File: config.mk
export PLATFORM = asap7
export DESIGN_NAME = reg_mem_bist
export DESIGN_NICKNAME = d
export VERILOG_FILES = /design/src/rtl/reg_mem_pkg.sv /design/src/rtl/reg_mem_bist.sv
export SDC_FILE = /design/constraint.sdc
export NUM_CORES = 1
export LEC_CHECK = 0
export BUFFER_PORTS_ARGS = -buffer_cell BUFx2_ASAP7_75t_R
export CAP_MARGIN = 10
export CORE_MARGIN = 2
export CORE_UTILIZATION = 45
export CORNER = BC
export CTS_BUF_LIST = BUFx8_ASAP7_75t_R BUFx16f_ASAP7_75t_R
export CTS_CLUSTER_DIAMETER = 15
export CTS_CLUSTER_SIZE = 14
export DETAILED_ROUTE_END_ITERATION = 10
export PLACE_DENSITY = 0.67
export RECOVER_POWER = 50
export SETUP_SLACK_MARGIN = 15.0
export SYNTH_ARGS = -nofsm -noshare
export SYNTH_HDL_FRONTEND = slang
export SYNTH_SLANG_ARGS = --single-unit
export TNS_END_PERCENT = 20
File: constraint.sdc
# times in ps, capacitances in fF
create_clock -name clk -period 403 [get_ports clk]
set_input_delay 40.3 -clock clk [delete_from_list [all_inputs] [get_ports clk]]
set_output_delay 40.3 -clock clk [all_outputs]
set_load 2 [all_outputs]
File: src/rtl/reg_mem_pkg.sv
// Shared types and default sizes for the reg_mem BIST sweep engine.
package reg_mem_pkg;

  localparam int DEF_DATA_WIDTH = 8;
  localparam int DEF_ADDR_BITS  = 5;

  typedef enum logic [2:0] {
    IDLE    = 3'd0,
    WRITE   = 3'd1,
    RD_ADDR = 3'd2,
    RD_CHK  = 3'd3,
    DONE    = 3'd4
  } bist_state_e;

endpackage

File: src/rtl/reg_mem_bist.sv
// Write/read-back BIST for a reg_mem port: writes seed+addr everywhere, then checks it.
// Optional first-failure log enabled by defining REG_MEM_BIST_ERRLOG_EN.
module reg_mem_bist
  import reg_mem_pkg::*;
#(
  parameter int DATA_WIDTH = DEF_DATA_WIDTH,
  parameter int ADDR_BITS  = DEF_ADDR_BITS
) (
  input  logic                  clk,
  input  logic                  rst_n,
  input  logic                  start,
  input  logic [DATA_WIDTH-1:0] seed,
  output logic                  busy,
  output logic                  done,
  output logic                  pass,
  output logic [ADDR_BITS:0]    err_count,
  output logic [ADDR_BITS-1:0]  mem_addr,
  output logic [DATA_WIDTH-1:0] mem_wdata,
  output logic                  mem_wen,
  input  logic [DATA_WIDTH-1:0] mem_rdata
`ifdef REG_MEM_BIST_ERRLOG_EN
  ,
  output logic [ADDR_BITS-1:0]  fail_addr,
  output logic [DATA_WIDTH-1:0] fail_data,
  output logic                  fail_vld
`endif
);

  localparam logic [ADDR_BITS-1:0] CNT_LAST = '1;
  localparam logic [ADDR_BITS-1:0] CNT_ONE  = {{(ADDR_BITS-1){1'b0}}, 1'b1};
  localparam logic [ADDR_BITS:0]   ERR_ONE  = {{ADDR_BITS{1'b0}}, 1'b1};
  localparam logic [ADDR_BITS:0]   ERR_MAX  = {1'b1, {ADDR_BITS{1'b0}}};

  bist_state_e           state_q, state_d;
  logic [ADDR_BITS-1:0]  cnt_q, cnt_d, cnt_nxt;
  logic [DATA_WIDTH-1:0] seed_q, seed_d;
  logic [DATA_WIDTH-1:0] exp_cur, exp_nxt;
  logic [ADDR_BITS:0]    err_d;
  logic [ADDR_BITS-1:0]  addr_d;
  logic [DATA_WIDTH-1:0] wdata_d;
  logic                  busy_d, done_d, pass_d, wen_d;
  logic                  start_acc, mismatch;

  assign cnt_nxt   = cnt_q + CNT_ONE;
  assign exp_cur   = seed_q + DATA_WIDTH'(cnt_q);
  assign exp_nxt   = seed_q + DATA_WIDTH'(cnt_nxt);
  assign start_acc = start && ((state_q == IDLE) || (state_q == DONE));
  assign mismatch  = (state_q == RD_CHK) && (mem_rdata != exp_cur);

  // NOTE: every output of this block gets a default first so no path leaves
  // one unassigned; that is what keeps synthesis from inferring latches.
  always_comb begin
    state_d = state_q;
    cnt_d   = cnt_q;
    seed_d  = seed_q;
    err_d   = err_count;
    busy_d  = busy;
    done_d  = done;
    pass_d  = pass;
    addr_d  = mem_addr;
    wdata_d = mem_wdata;
    wen_d   = 1'b0;

    unique case (state_q)
      IDLE, DONE: begin
        if (start) begin
          seed_d  = seed;
          err_d   = '0;
          done_d  = 1'b0;
          pass_d  = 1'b0;
          busy_d  = 1'b1;
          cnt_d   = '0;
          addr_d  = '0;
          wdata_d = seed;
          wen_d   = 1'b1;
          state_d = WRITE;
        end
      end
      WRITE: begin
        if (cnt_q == CNT_LAST) begin
          cnt_d   = '0;
          addr_d  = '0;
          state_d = RD_ADDR;
        end else begin
          cnt_d   = cnt_nxt;
          addr_d  = cnt_nxt;
          wdata_d = exp_nxt;
          wen_d   = 1'b1;
        end
      end
      RD_ADDR: begin
        addr_d  = cnt_q;
        state_d = RD_CHK;
      end
      RD_CHK: begin
        if (mismatch && (err_count != ERR_MAX)) err_d = err_count + ERR_ONE;
        if (cnt_q == CNT_LAST) begin
          busy_d  = 1'b0;
          done_d  = 1'b1;
          pass_d  = (err_d == '0);
          state_d = DONE;
        end else begin
          cnt_d   = cnt_nxt;
          addr_d  = cnt_nxt;
          state_d = RD_ADDR;
        end
      end
      default: state_d = IDLE;
    endcase
  end

  // NOTE: state uses non-blocking assignments so every register samples the
  // pre-edge values, independent of statement order.
  always_ff @(posedge clk or negedge rst_n) begin
    if (!rst_n) begin
      state_q   <= IDLE;
      cnt_q     <= '0;
      seed_q    <= '0;
      err_count <= '0;
      busy      <= 1'b0;
      done      <= 1'b0;
      pass      <= 1'b0;
      mem_addr  <= '0;
      mem_wdata <= '0;
      mem_wen   <= 1'b0;
    end else begin
      state_q   <= state_d;
      cnt_q     <= cnt_d;
      seed_q    <= seed_d;
      err_count <= err_d;
      busy      <= busy_d;
      done      <= done_d;
      pass      <= pass_d;
      mem_addr  <= addr_d;
      mem_wdata <= wdata_d;
      mem_wen   <= wen_d;
    end
  end

`ifdef REG_MEM_BIST_ERRLOG_EN
  // Only the first mismatch of a sweep is kept; later ones just count.
  always_ff @(posedge clk or negedge rst_n) begin
    if (!rst_n) begin
      fail_vld  <= 1'b0;
      fail_addr <= '0;
      fail_data <= '0;
    end else if (start_acc) begin
      fail_vld  <= 1'b0;
      fail_addr <= '0;
      fail_data <= '0;
    end else if (mismatch && !fail_vld) begin
      fail_vld  <= 1'b1;
      fail_addr <= cnt_q;
      fail_data <= mem_rdata;
    end
  end
`else
  // Without the log, start_acc has no consumer beyond the FSM decode.
  logic unused_start_acc;
  assign unused_start_acc = start_acc;
`endif

endmodule

File: asap7_excerpts/config.mk
# Some lines of asap7/config.mk
# A value set with ?= is a default, which the design's own settings replace.
export DONT_USE_CELLS          = *x1p*_ASAP7* *xp*_ASAP7*
export DONT_USE_CELLS          += SDF* ICG*
export MIN_ROUTING_LAYER       ?= M2
export MIN_CLK_ROUTING_LAYER   ?= M4
export MAX_ROUTING_LAYER       ?= M7
File: asap7_excerpts/tech.lef
# Some lines of asap7/lef/asap7_tech_1x_201209.lef
LAYER M2
  TYPE ROUTING ;
  DIRECTION HORIZONTAL ;
  WIDTH 0.018 ;
  PITCH 0.045 0.036 ;
END M2
LAYER M3
  TYPE ROUTING ;
  DIRECTION VERTICAL ;
  PITCH 0.036 ;
  WIDTH 0.018 ;
END M3
LAYER M4
  TYPE ROUTING ;
  DIRECTION HORIZONTAL ;
  PITCH 0.048 ;
  WIDTH 0.024 ;
END M4
LAYER M5
  TYPE ROUTING ;
  DIRECTION VERTICAL ;
  PITCH 0.048 ;
  WIDTH 0.024 ;
END M5
LAYER M6
  TYPE ROUTING ;
  DIRECTION HORIZONTAL ;
  PITCH 0.064 ;
  WIDTH 0.032 ;
END M6
LAYER M7
  TYPE ROUTING ;
  DIRECTION VERTICAL ;
  PITCH 0.064 ;
  WIDTH 0.032 ;
  TYPE ROUTING ;
  DIRECTION VERTICAL ;
END M7
# Some lines of asap7/lef/asap7sc7p5t_28_R_1x_220121a.lef
SITE asap7sc7p5t
  CLASS CORE ;
  SIZE 0.054 BY 0.270 ;
END asap7sc7p5t
File: asap7_excerpts/setRC.tcl
# Some lines of asap7/setRC.tcl
# kohm/um and fF/um, for estimates until the routed wires are extracted.
set_layer_rc -layer M2 -resistance 4.62311E-02 -capacitance 1.84542E-01
set_layer_rc -layer M3 -resistance 3.63251E-02 -capacitance 1.53955E-01
set_layer_rc -layer M4 -resistance 2.03083E-02 -capacitance 1.89434E-01
set_layer_rc -layer M5 -resistance 1.93005E-02 -capacitance 1.71593E-01
set_layer_rc -layer M6 -resistance 1.18619E-02 -capacitance 1.76146E-01
set_layer_rc -layer M7 -resistance 1.25311E-02 -capacitance 1.47030E-01
set_wire_rc -signal -resistance 3.23151E-02 -capacitance 1.73323E-01
set_wire_rc -clock -resistance 5.13971E-02 -capacitance 1.44549E-01
File: asap7_excerpts/cells.lib
/* Parts of the Liberty data used for synthesis and timing (excerpt, values as in the source). It
   holds, for a selection of cell families, the type with the most total area after synthesis (run
   1). Some cells of the worst setup path after synthesis (run 1) are included. Delay tables are
   given for some arcs of that path, cut to the rows and columns near its slews and loads. Where
   several tables fit an arc's edges, the slowest sets its delay; tables that set no delay on this
   path are left out. The other tables are samples, cut to their first index points. All files have
   the units and conditions of the first. Other cells, attributes and tables are omitted. */
/* asap7/lib/NLDM/asap7sc7p5t_AO_RVT_FF_nldm_211120.lib.gz */
library (asap7sc7p5t_AO_RVT_FF_nldm_211120) {
  delay_model : table_lookup;
  capacitive_load_unit (1,ff);
  leakage_power_unit : "1pW";
  time_unit : "1ps";
  voltage_unit : "1V";
  nom_temperature : 0;
  nom_voltage : 0.77;
  operating_conditions (PVT_0P77V_0C) {
    process : 1;
    temperature : 0;
    voltage : 0.77;
  }
  lu_table_template (delay_template_7x7_x1) {
    variable_1 : input_net_transition;
    variable_2 : total_output_net_capacitance;
  }
  power_lut_template (power_template_7x7_x1) {
    variable_1 : input_transition_time;
    variable_2 : total_output_net_capacitance;
  }
  cell (AO21x1_ASAP7_75t_R) {
    area : 0.08748;
    leakage_power () {
      value : 82.0151;
    }
    pin (Y) {
      direction : output;
      function : "(A1 * A2) + (B)";
      max_capacitance : 46.08;
      internal_power () {
        related_pin : "B";
        when : "(!A1 * !A2)";
        rise_power (power_template_7x7_x1) {
          index_1 ("5, 10, 20");
          index_2 ("0.72, 1.44");
          values ( \
            "0.124563, 0.130423", \
            "0.118582, 0.123404", \
            "0.11508, 0.119451" \
          );
        }
      }
    }
    pin (A1) {
      direction : input;
      capacitance : 0.620008;
    }
    pin (A2) {
      direction : input;
      capacitance : 0.634173;
    }
    pin (B) {
      direction : input;
      capacitance : 0.634463;
    }
  }
  cell (AOI21x1_ASAP7_75t_R) {
    area : 0.11664;
    pin (Y) {
      direction : output;
      function : "(!A1 * !B) + (!A2 * !B)";
      max_capacitance : 23.04;
      timing () {
        related_pin : "A2";
        timing_sense : negative_unate;
        timing_type : combinational;
        cell_fall (delay_template_7x7_x1) {
          index_1 ("5, 10, 20, 40");
          index_2 ("1.44, 2.88");
          values ( \
            "7.53782, 10.4532", \
            "8.51255, 11.4528", \
            "10.0469, 13.3079", \
            "12.2812, 16.0728" \
          );
        }
      }
    }
    pin (A1) {
      direction : input;
      capacitance : 1.23979;
    }
    pin (A2) {
      direction : input;
      capacitance : 1.08977;
    }
    pin (B) {
      direction : input;
      capacitance : 1.24162;
    }
  }
}
/* asap7/lib/NLDM/asap7sc7p5t_SIMPLE_RVT_FF_nldm_211120.lib.gz */
library (asap7sc7p5t_SIMPLE_RVT_FF_nldm_250407) {
  lu_table_template (delay_template_7x7) {
    variable_1 : input_net_transition;
    variable_2 : total_output_net_capacitance;
  }
  cell (MAJx2_ASAP7_75t_R) {
    area : 0.13122;
    pin (Y) {
      direction : output;
      function : "(A * B) + (A * C) + (B * C)";
      max_capacitance : 92.16;
      timing () {
        related_pin : "C";
        timing_sense : positive_unate;
        timing_type : combinational;
        when : "(A * !B)";
        cell_rise (delay_template_7x7) {
          index_1 ("10, 20, 40, 80");
          index_2 ("1.44, 2.88, 5.76");
          values ( \
            "18.2485, 20.8352, 25.2554", \
            "20.1717, 22.7621, 27.18", \
            "23.0946, 25.7364, 30.2163", \
            "27.2113, 29.942, 34.5037" \
          );
        }
      }
    }
    pin (A) {
      direction : input;
      capacitance : 0.660089;
    }
    pin (B) {
      direction : input;
      capacitance : 1.2507;
    }
    pin (C) {
      direction : input;
      capacitance : 1.07706;
    }
  }
  cell (NAND2x1_ASAP7_75t_R) {
    area : 0.08748;
    cell_leakage_power : 73.0228;
    leakage_power () {
      value : 73.0228;
    }
    pin (Y) {
      direction : output;
      function : "(!A) + (!B)";
      max_capacitance : 46.08;
      timing () {
        related_pin : "A";
        timing_sense : negative_unate;
        timing_type : combinational;
        cell_rise (delay_template_7x7) {
          index_1 ("10, 20, 40");
          index_2 ("1.44, 2.88, 5.76, 11.52");
          values ( \
            "11.4082, 15.3268, 23.0008, 38.2052", \
            "14.6909, 18.764, 26.4519, 41.6977", \
            "19.5726, 24.8797, 33.49, 48.736" \
          );
        }
      }
    }
    pin (A) {
      direction : input;
      capacitance : 1.07898;
    }
    pin (B) {
      direction : input;
      capacitance : 1.08055;
    }
  }
  cell (NOR2x1_ASAP7_75t_R) {
    area : 0.08748;
    cell_leakage_power : 45.8729;
    leakage_power () {
      value : 45.8729;
    }
    pin (Y) {
      direction : output;
      function : "(!A * !B)";
      max_capacitance : 46.08;
    }
    pin (A) {
      direction : input;
      capacitance : 1.08944;
    }
    pin (B) {
      direction : input;
      capacitance : 1.10419;
    }
  }
  cell (OR4x1_ASAP7_75t_R) {
    area : 0.10206;
    pin (Y) {
      direction : output;
      function : "(A) + (B) + (C) + (D)";
      max_capacitance : 46.08;
      timing () {
        related_pin : "D";
        timing_sense : positive_unate;
        timing_type : combinational;
        cell_fall (delay_template_7x7) {
          index_1 ("5, 10");
          index_2 ("0.72, 1.44, 2.88");
          values ( \
            "25.4774, 28.3551, 33.0621", \
            "26.2724, 29.148, 33.85" \
          );
        }
      }
    }
    pin (A) {
      direction : input;
      capacitance : 0.65693;
    }
    pin (B) {
      direction : input;
      capacitance : 0.613645;
    }
    pin (C) {
      direction : input;
      capacitance : 0.612334;
    }
    pin (D) {
      direction : input;
      capacitance : 0.630443;
    }
  }
  cell (XNOR2x1_ASAP7_75t_R) {
    area : 0.17496;
    pin (Y) {
      direction : output;
      function : "(A * B) + (!A * !B)";
      max_capacitance : 46.08;
      timing () {
        related_pin : "B";
        timing_sense : positive_unate;
        timing_type : combinational;
        when : "A";
        cell_fall (delay_template_7x7) {
          index_1 ("10, 20");
          index_2 ("0.72, 1.44");
          values ( \
            "14.4769, 16.2106", \
            "17.4439, 19.1772" \
          );
        }
      }
    }
    pin (A) {
      direction : input;
      capacitance : 1.68122;
    }
    pin (B) {
      direction : input;
      capacitance : 1.69924;
    }
  }
  cell (XOR2x2_ASAP7_75t_R) {
    area : 0.16038;
    cell_leakage_power : 157.72;
    leakage_power () {
      value : 157.72;
    }
    pin (Y) {
      direction : output;
      function : "(A * !B) + (!A * B)";
      max_capacitance : 92.16;
    }
    pin (A) {
      direction : input;
      capacitance : 0.995826;
    }
    pin (B) {
      direction : input;
      capacitance : 1.08174;
    }
  }
}
/* asap7/lib/NLDM/asap7sc7p5t_SEQ_RVT_FF_nldm_220123.lib */
library (asap7sc7p5t_SEQ_RVT_FF_nldm_220123) {
  power_lut_template (passive_power_template_7x1) {
    variable_1 : input_transition_time;
  }
  cell (DFFASRHQNx1_ASAP7_75t_R) {
    area : 0.37908;
    leakage_power () {
      value : 190.671;
    }
    pin (QN) {
      direction : output;
      function : "IQN";
      max_capacitance : 46.08;
    }
    pin (CLK) {
      direction : input;
      capacitance : 0.503152;
      internal_power () {
        when : "(!D * !RESETN * !SETN * !QN)";
        rise_power (passive_power_template_7x1) {
          index_1 ("5, 10");
          values ( \
            "0.3345, 0.32966" \
          );
        }
      }
    }
    pin (D) {
      direction : input;
      capacitance : 0.623429;
    }
    pin (RESETN) {
      direction : input;
      capacitance : 0.802909;
    }
    pin (SETN) {
      direction : input;
      capacitance : 1.16446;
    }
    ff (IQN,IQNN) {
      clear : "!SETN";
      clocked_on : "CLK";
      next_state : "!D";
      preset : "!RESETN";
    }
  }
}
# Cells and area after synthesis (run 1), for the excerpt's cell types
# synth_cell_usage
cell,n,total_area_um2
DFFASRHQNx1,39,14.784
AO21x1,24,2.100
XOR2x2,12,1.925
NOR2x1,20,1.750
AOI21x1,14,1.633
NAND2x1,18,1.575
OR4x1,4,0.408
XNOR2x1,2,0.350
MAJx2,2,0.262
other types (26),146,13.909
all cells,281,38.695

# Cell delays on the worst setup path before layout (run 1)
# No wires, ideal clock.
# synth_path_start
kind,reg2reg
launch_clk_at_ps,0.0
# synth_arcs
cell,pins,edge_in_out,input_slew_ps,load_fF,arc_delay_ps
DFFASRHQNx1,CLK -> QN,rise -> rise,0.0,1.88,40.7
BUFx2,A -> Y,rise -> rise,21.2,8.54,27.5
NOR2x1,B -> Y,rise -> fall,28.3,1.65,13.4
FAx1,CI -> CON,fall -> rise,15.4,2.09,23.9
MAJx2,C -> Y,rise -> rise,39.7,2.80,25.5
AOI21x1,A2 -> Y,rise -> fall,14.0,1.70,9.7
XNOR2x1,B -> Y,fall -> fall,14.2,0.63,15.5
OR4x1,D -> Y,fall -> fall,9.2,0.56,25.5
OR5x2,E -> Y,fall -> fall,9.1,4.05,45.4
NAND2x1,A -> Y,fall -> rise,21.1,4.05,22.3
OA21x2,A2 -> Y,rise -> rise,31.0,1.16,20.9
OA31x2,A3 -> Y,rise -> rise,8.5,0.62,17.7
# synth_capture
t_arrival_ps,288.0
t_required_ps,388.2
slack_ps,100.3

==> results of run 1 <==
[area by class of cell]
cell class	instances	area, sq um	share of cell area [%]
tie	39	1.71	3.78
clock buffer	5	0.875	1.94
multi-input combinational	190	21.0	46.5
timing repair buffer	42	3.08	6.82
sequential	39	14.8	32.8
tap	66	1.92	4.27
clock inverter	3	0.233	0.517
inverter	35	1.53	3.40
[cells by family after synthesis]
| kind of cell | after synthesis |
|---|---|
| AO/OA/AOI/OAI | 79 |
| XOR/XNOR | 21 |
| buffers and inverters | 51 |
| flip-flops | 39 |
| AND/OR/NAND/NOR | 84 |
| other | 1 |
| adder cells (fa/ha/maj) | 6 |
[flip-flops by register name, summed over array words and instances (netlist names), 3 cells and up]
signal / flops
cnt_q: 5
state_q: 3
seed_q: 8
mem_wdata: 8
mem_addr: 5
err_count: 6
[layout by cell type (no fill, tap or decap), drive strengths merged]
| master | count |
|---|---|
| BUF | 47 |
| DFFASRHQN | 39 |
| TIEHI | 39 |
| INV | 38 |
| AO21 | 24 |
| NOR2 | 20 |
| NAND2 | 18 |
| AOI21 | 14 |
| OA211 | 13 |
| XOR2 | 12 |
| AND3 | 11 |
| AND2 | 11 |
| OA21 | 10 |
| XNOR2 | 9 |
| OR2 | 8 |
| OAI21 | 7 |
| OR3 | 6 |
| AND4 | 5 |
| OR4 | 4 |
| FA | 4 |
| AO221 | 2 |
| MAJ | 2 |
| AO211 | 2 |
| OA22 | 2 |
| AO22 | 2 |
| OR5 | 1 |
| OA31 | 1 |
| AOI211 | 1 |
| AO32 | 1 |
[routing by layer]
layer	up-vias	wire, um	GRT usage, %
M7	-	0	0
M6	0	0	0
M5	0	29	1.72
M4	32	55	1.71
M3	115	336	9.04
M2	1462	300	11.9
M1	1030	-	-
[worst paths after layout]
| check | cells after the start | end | slack [ps] |
|---|---|---|---|
| max in group asynchronous | 1 | seed_q[6]$_DFFE_PN0P_ | 347 |
| min reg2reg | 1 | done$_DFFE_PN0P_ | 39 |
| min | 2 | seed_q[7]$_DFFE_PN0P_ | 17 |
| max reg2reg | 10 | err_count[4]$_DFFE_PN0P_ | 83 |
| max | 10 | err_count[4]$_DFFE_PN0P_ | 83 |
| min in group asynchronous | 1 | err_count[0]$_DFFE_PN0P_ | 23 |
[per-stage QoR]
stage / utilization, % / power [mW] / setup WS [ps]
floorplan: - / 0.982 / 100
global placement: 53.8 / 1.05 / 90.8
detailed placement: 53.8 / 1.06 / 85.1
CTS: 55.1 / 1.17 / 83.4
global route: 55.1 / 1.22 / 77.3
finish: 55.1 / 1.17 / 82.7
[power breakdown]
group	leakage, nW	switching (mW)	internal, mW
combinational	17.7	0.340	0.396
clock	0.924	0.0552	0.0603
sequential	4.42	0.0851	0.230
==> results_dict.tcl, run 1 <==
set metrics [dict create \
    design.core.area_sq_um 81.8 \
    finalHoldViolCount 0 \
    antenna_cells 0 \
    dpl_cell_area_sq_um 44.0 \
    clk_transition_reported_paths_ps 13 \
    clkSinkCount 39 \
    synth_top_cell_by_area "DFFASRHQNx1" \
    rsz0062_at_grt "false" \
    powerDensity_mw_per_mm2 25900 \
    drtAntennaViolNets 0 \
    critPathLaunch "cnt_q[1]$_DFFE_PN0P_" \
    seq_area_frac_synth_pct 38.2 \
    grt-ovfl-total 0 \
    place_inst 411 \
    routedWlPerCell_um 1.72 \
    grt_start_max_net_pins 40 \
    cap_violations 0 \
    drt_iter0_markers 87 \
    num_vias 2639 \
    hp-start "seed[7]" \
    hp-class "primary input to flop" \
    path_delay_family "simple AND/OR/NAND/NOR gates" \
    nNetsFinal 375 \
    rows 33 \
    synth_comb_area_leader "compound AO/OA/AOI/OAI gates" \
    track_usage_pct 4.97 \
    drc 0 \
    period_needed_ps 320 \
    setup_viol 0 \
    clockBufferDepth 2 \
    area_growth_pct 16.5 \
    cts_max_level 2 \
    final.setup_skew_ps 2.60 \
    leakage_nw 23.1 \
    status "complete, no violations" \
    cp_slowest_cell "DFFASRHQNx1" \
    die_h_um 13.3 \
    die_x_um 13.3 \
    max_freq_mhz 3120 \
    synth_cells 281 \
    routed_wirelength_um 722 \
    first_pass_iters 3 \
    cts.repair.resized 0 \
    worstMarginPinSlew_ps 142 \
    drive_above_1_share_pct 34.6 \
    synth_top_cell_area_share_pct 38.2 \
    synthSimpleGateAreaFrac_pct 19.5 \
    final_area_sq_um 45.1 \
    start_kind "flop" \
    whs_ps 17.4 \
    postCtsSetupBuffers 0 \
    place.gp.congestion 0.556 \
    peakVddDrop_v 0.00603 \
    die_area_sq_um 176 \
    netlist-cell-type-count 35 \
    synth-compound-area-share_pct 23.1 \
    dp_hpwl_um 567 \
    slowest_delay_ps 65 \
    critPathBufInv 1 \
    ys_top_cells_by_count "DFFASRHQNx1, INVx1, AO21x1" \
    yosysMostFrequentCell "DFFASRHQNx1" \
    yosys.area_share.adder_pct 2.79 \
    ys_warn_count 1 \
    numCtsBuffers 5 \
    io_buffers 41 \
    synth_flop_cell "DFFASRHQNx1" \
    ctsHoldBuffers 0 \
    cp.arrival_ps 344 \
    slew_headroom_pct 55.5 \
    syn_area_sq_um 38.7 \
    synth_area_leaders "DFFASRHQNx1, AO21x1, XOR2x2, NOR2x1, AOI21x1" \
    timing.final.crit_share_pct 79.5 \
    synthArstFlopShare_pct 100 \
    cts_tree "done" \
    setup-tns-final_ps 0 \
    crit_fanout 10 \
    via_per_inst 6.30 \
    grt_pass1_vias 2326 \
    synth-xor-area-share_pct 8.78 \
    slew_viol_final 0 \
    start_util_pct 47.3 \
    clk_latency_ps 37 \
    num_io_pins 42 \
    stdcell_count 419 \
    cts-root-buf "BUFx8" \
    crit_required_ps 426 \
    path_class "flop to flop" \
    crit_chain "INVx1 -> FAx1 -> MAJx2 -> AOI21x1 -> XNOR2x1 -> OR4x1 -> OR5x2 -> NAND2x1 -> OA21x2 -> OA31x2" \
    n_fill_cell 481 \
    reg2reg_from "cnt_q[1]$_DFFE_PN0P_" \
    yosys_register_bits 39 \
    postSynthAreaPerCell_sq_um 0.138 \
    end_kind "flop" \
    grt_pass1_wl_mm 1.17 \
]
Power figures use the tool's default switching activity.
==> run 2, diff against run 1 <==
Clock period 403 ps to 310 ps, I/O delays scaled along.
==> results_dict.tcl, run 2 (synthesized netlist as in run 1, its figures left out) <==
set metrics [dict create \
    cts_tree "done" \
    timing.final.crit_share_pct 93.1 \
    num_vias 2698 \
    slew_headroom_pct 59.0 \
    grt_start_max_net_pins 40 \
    final_cell_mix "BUFx2, DFFASRHQNx1, TIEHIx1, INVx1, AO21x1" \
    cp_common_cell "NOR2x1" \
    grt_pass1_wl_mm 1.19 \
    via_per_inst 6.30 \
    cts_max_level 2 \
    rows 33 \
    status "complete, no violations" \
    period_needed_ps 289 \
    final_common_cell "BUFx2" \
    area_growth_pct 18.9 \
    routed_wirelength_um 743 \
    num_io_pins 42 \
    cp_slowest_cell "OR5x2" \
    setup_viol 0 \
    nNetsFinal 384 \
    leakage_nw 24.0 \
    setup-tns-final_ps 0 \
    antenna_cells 0 \
    max_freq_mhz 3460 \
    end_kind "flop" \
    powerDensity_mw_per_mm2 33800 \
    crit_fanout 6 \
    rsz0062_at_grt "true" \
    first_pass_iters 4 \
    power.total_mw 1.56 \
    hp-class "primary input to flop" \
    ctsHoldBuffers 0 \
    layout_setup_ws_ps 21.3 \
    start_util_pct 47.3 \
    stdcell_count 428 \
    final.setup_skew_ps 2.00 \
    pre_cts_slack_ps 23.9 \
    path_class "flop to flop" \
    cap_violations 0 \
    cts-root-buf "BUFx8" \
    n_fill_cell 474 \
    clk_transition_reported_paths_ps 13 \
    place.gp.congestion 0.561 \
    peakVddDrop_v 0.00774 \
    slowest_delay_ps 49 \
    crit_chain "NOR2x1 -> FAx1 -> MAJx2 -> AOI21x1 -> XNOR2x1 -> OR4x1 -> OR5x2 -> AND3x1 -> OA211x2 -> NOR2x1" \
    drt_iter0_markers 65 \
    grt_pass1_vias 2432 \
    design.core.area_sq_um 81.8 \
    drtAntennaViolNets 0 \
    place_inst 419 \
    die_x_um 13.3 \
    top_regs "mem_wdata: 8 flops, seed_q: 8 flops, err_count: 6 flops" \
    start_kind "flop" \
    dp_hpwl_um 598 \
    crit_required_ps 333 \
    track_usage_pct 5.09 \
    slew_viol_final 0 \
    drc 0 \
    clockBufferDepth 2 \
    cp.arrival_ps 311 \
    routedWlPerCell_um 1.74 \
    clk_latency_ps 37 \
    finalHoldViolCount 0 \
    drive_above_1_share_pct 36.5 \
    io_buffers 41 \
    die_h_um 13.3 \
    die_area_sq_um 176 \
    grt-ovfl-total 0 \
    worstMarginPinSlew_ps 131 \
    numCtsBuffers 5 \
    clkSinkCount 39 \
]
[run 2: changes by cell type in the layout (fill, tap and decap cells not counted), sizes merged]
cell | previous run | this run
INV | 38 | 37
BUF | 47 | 57
[run 2: cell type report]
class	count	area [sq um]	share of cell area (%)
Clock buffer	6	1.05	2.28
Timing Repair Buffer	51	3.86	8.40
Tap cell	66	1.92	4.18
Inverter	35	1.53	3.33
Tie cell	39	1.71	3.71
Sequential cell	39	14.8	32.1
Clock inverter	2	0.131	0.285
Multi-Input combinational cell	190	21.0	45.7
[run 2: repair_timing]
action                     in CTS  in global routing
setup buffers                   0                  1
resized for setup               0                  0
setup endpoints to repair       0                  3
[run 2: report_power, final]
| group | internal (mW) | switching, mW |
|---|---|---|
| Combinational | 0.538 | 0.484 |
| Clock | 0.0901 | 0.0674 |
| Sequential | 0.298 | 0.0789 |
| Total | 0.926 | 0.630 |
[run 2: routing by layer]
| layer | share of wire [%] | global-route usage, % | wire length [um] |
|---|---|---|---|
| M5 | 3.1 | 1.23 | 23 |
| M3 | 45 | 9.38 | 337 |
| M6 | 0 | 0 | 0 |
| M2 | 43 | 12.3 | 320 |
| M7 | 0 | 0 | 0 |
| M4 | 8.3 | 1.99 | 62 |
[run 2: worst max-delay path: cells and delay by family, from the launching register on]
| kind | cells | cell delay [ps] |
|---|---|---|
| and+or+nand+nor | 5 | 123 |
| adders and majority gates | 2 | 51 |
| DFF | 1 | 45 |
| AOI/OAI and AO/OA | 2 | 36 |
| xor gates and xnor gates | 1 | 16 |
[run 2: metrics by stage]
stage	cell area (sq um)	utilization [%]	hold WS (ps)
detailed placement	44.7	54.7	39.5
floorplan	40.4	-	14.1
finish	46.0	56.2	8.57
global placement	44.7	54.7	38.6
CTS	45.9	56.1	8.78
global route	46.0	56.2	8.08
[run 2: final timing paths]
check | startpoint | end | slack, ps | depth (start not counted)
worst max-delay path | seed_q[0]$_DFFE_PN0P_ | err_count[1]$_DFFE_PN0P_ | 21 | 10
max in group asynchronous | rst_n | seed_q[2]$_DFFE_PN0P_ | 266 | 1
worst max register to register | seed_q[0]$_DFFE_PN0P_ | err_count[1]$_DFFE_PN0P_ | 21 | 10
worst min register to register | mem_wdata[6]$_DFFE_PN0P_ | mem_wdata[6]$_DFFE_PN0P_ | 39 | 1
min in group asynchronous | rst_n | mem_addr[3]$_DFFE_PN0P_ | 16 | 1
worst min-delay path | seed[7] | seed_q[7]$_DFFE_PN0P_ | 9 | 2
==> run 3, diff against run 2 <==
Settings changed: CORE_ASPECT_RATIO set to 0.75.
==> results_dict.tcl, run 3 (synthesized netlist as in run 1, its figures left out) <==
set metrics [dict create \
    status "complete, no violations" \
    num_vias 2752 \
    num_io_pins 42 \
    grt_pass1_vias 2462 \
    final_common_cell "BUFx2" \
    drive_above_1_share_pct 37.1 \
    final_cell_mix "BUFx2, DFFASRHQNx1, TIEHIx1, INVx1, AO21x1" \
    design.core.area_sq_um 83.3 \
    final.setup_skew_ps 2.19 \
    antenna_cells 0 \
    die_x_um 14.7 \
    cts_tree "done" \
    start_util_pct 46.5 \
    worstMarginPinSlew_ps 135 \
    period_needed_ps 289 \
    peakVddDrop_v 0.0115 \
    grt-ovfl-total 0 \
    cap_violations 0 \
    crit_required_ps 332 \
    clk_transition_reported_paths_ps 13 \
    slew_viol_final 0 \
    max_freq_mhz 3460 \
    start_kind "flop" \
    drt_iter0_markers 67 \
    track_usage_pct 5.12 \
    nNetsFinal 386 \
    routedWlPerCell_um 1.76 \
    drtAntennaViolNets 0 \
    hp-class "primary input to flop" \
    place.gp.congestion 0.556 \
    io_buffers 41 \
    hp-start "seed[2]" \
    cp.arrival_ps 311 \
    powerDensity_mw_per_mm2 34100 \
    crit_fanout 9 \
    reg2reg_to "mem_wdata[6]$_DFFE_PN0P_" \
    whs_ps 8.53 \
    rsz0062_at_grt "true" \
    clkSinkCount 39 \
    finalHoldViolCount 0 \
    cts_max_level 2 \
    reg2reg_from "cnt_q[1]$_DFFE_PN0P_" \
    numCtsBuffers 5 \
    drc 0 \
    grt_pass1_wl_mm 1.20 \
    slew_headroom_pct 58.0 \
    r2r_cells 11 \
    die_area_sq_um 177 \
    routed_wirelength_um 743 \
    dp_hpwl_um 586 \
    grt_start_max_net_pins 40 \
    leakage_nw 24.2 \
    area_growth_pct 18.9 \
    setup_viol 0 \
    clockBufferDepth 2 \
    worstHoldPathCells 2 \
    first_pass_iters 4 \
    end_kind "flop" \
    via_per_inst 6.52 \
    cts-root-buf "BUFx8" \
    path_class "flop to flop" \
    setup-tns-final_ps 0 \
    timing.final.crit_share_pct 93.2 \
    top_regs "mem_wdata: 8 flops, seed_q: 8 flops, err_count: 6 flops" \
    holdPathEnd "seed_q[2]$_DFFE_PN0P_" \
    critPathLaunch "cnt_q[1]$_DFFE_PN0P_" \
    clk_latency_ps 36 \
    reg2reg_setup_slack_ps 21 \
    die_h_um 12.0 \
    rows 29 \
]
[run 3: cell count changes in the layout (fill, tap and decap cells not counted), sizes merged]
| cell | change |
|---|---|
| BUF | +2 |
[run 3: routing by layer]
metal	routed length, um	track usage, %	vias up
M1	-	-	1050
M2	333	13.5	1514
M3	311	8.44	164
M4	74	2.13	24
M5	23	1.15	0
M6	0	0	0
M7	0	0	-
[run 3: power by group]
part / internal [mW] / switching (mW)
Combinational: 0.548 / 0.479
Clock: 0.0901 / 0.0675
Sequential: 0.298 / 0.0856
Total: 0.936 / 0.632
[run 3: final cells by class]
cell class | count | area (sq um)
Fill cell | 493 | 37.3
Multi-Input combinational cell | 190 | 21.0
Sequential cell | 39 | 14.8
Timing Repair Buffer | 53 | 4.10
Tie cell | 39 | 1.71
Tap cell | 58 | 1.69
Inverter | 35 | 1.53
Clock buffer | 6 | 1.05
Clock inverter | 2 | 0.131
[run 3: through the flow]
| step | total power [mW] | worst slack, ps | utilization, % | std cells | cell area (sq um) |
|---|---|---|---|---|---|
| after detailed placement | 1.40 | 19.2 | 53.3 | 410 | 44.4 |
| after global placement | 1.39 | 21.6 | 53.3 | 410 | 44.4 |
| after CTS | 1.55 | 16.5 | 54.7 | 418 | 45.6 |
| after floorplan | 1.28 | 14.2 | - | 319 | 40.4 |
| after global routing | 1.63 | 11.5 | 55.2 | 422 | 46.0 |
| final | 1.57 | 21.1 | 55.2 | 422 | 46.0 |
[run 3: how the worst max path moves through the flow]
stage                               end  slack (ps)  cells past startpoint
2_1_floorplan  err_count[1]$_DFFE_PN0P_          14                     11
3_3_place_gp   mem_wdata[7]$_DFFE_PN0P_          22                     10
3_5_place_dp   mem_wdata[7]$_DFFE_PN0P_          19                     10
4_1_cts        mem_wdata[7]$_DFFE_PN0P_          16                     10
5_1_grt        mem_wdata[6]$_DFFE_PN0P_          12                     11
6_report       mem_wdata[6]$_DFFE_PN0P_          21                     11
[run 3: what timing repair did]
action	4_1_cts	5_1_grt
resized for setup	0	3
setup endpoints to repair	0	6
hold buffers	0	0
setup buffers	0	4
[run 3: critical path: stages, from the launching register on]
cell         delay [ps]
DFFASRHQNx1          44
BUFx3                23
AO21x1               17
AO221x1              24
FAx1                 27
FAx1                 24
FAx1                 37
INVx1                10
OA21x2               18
AO21x1               15
OA211x2              23
AOI21x1               9
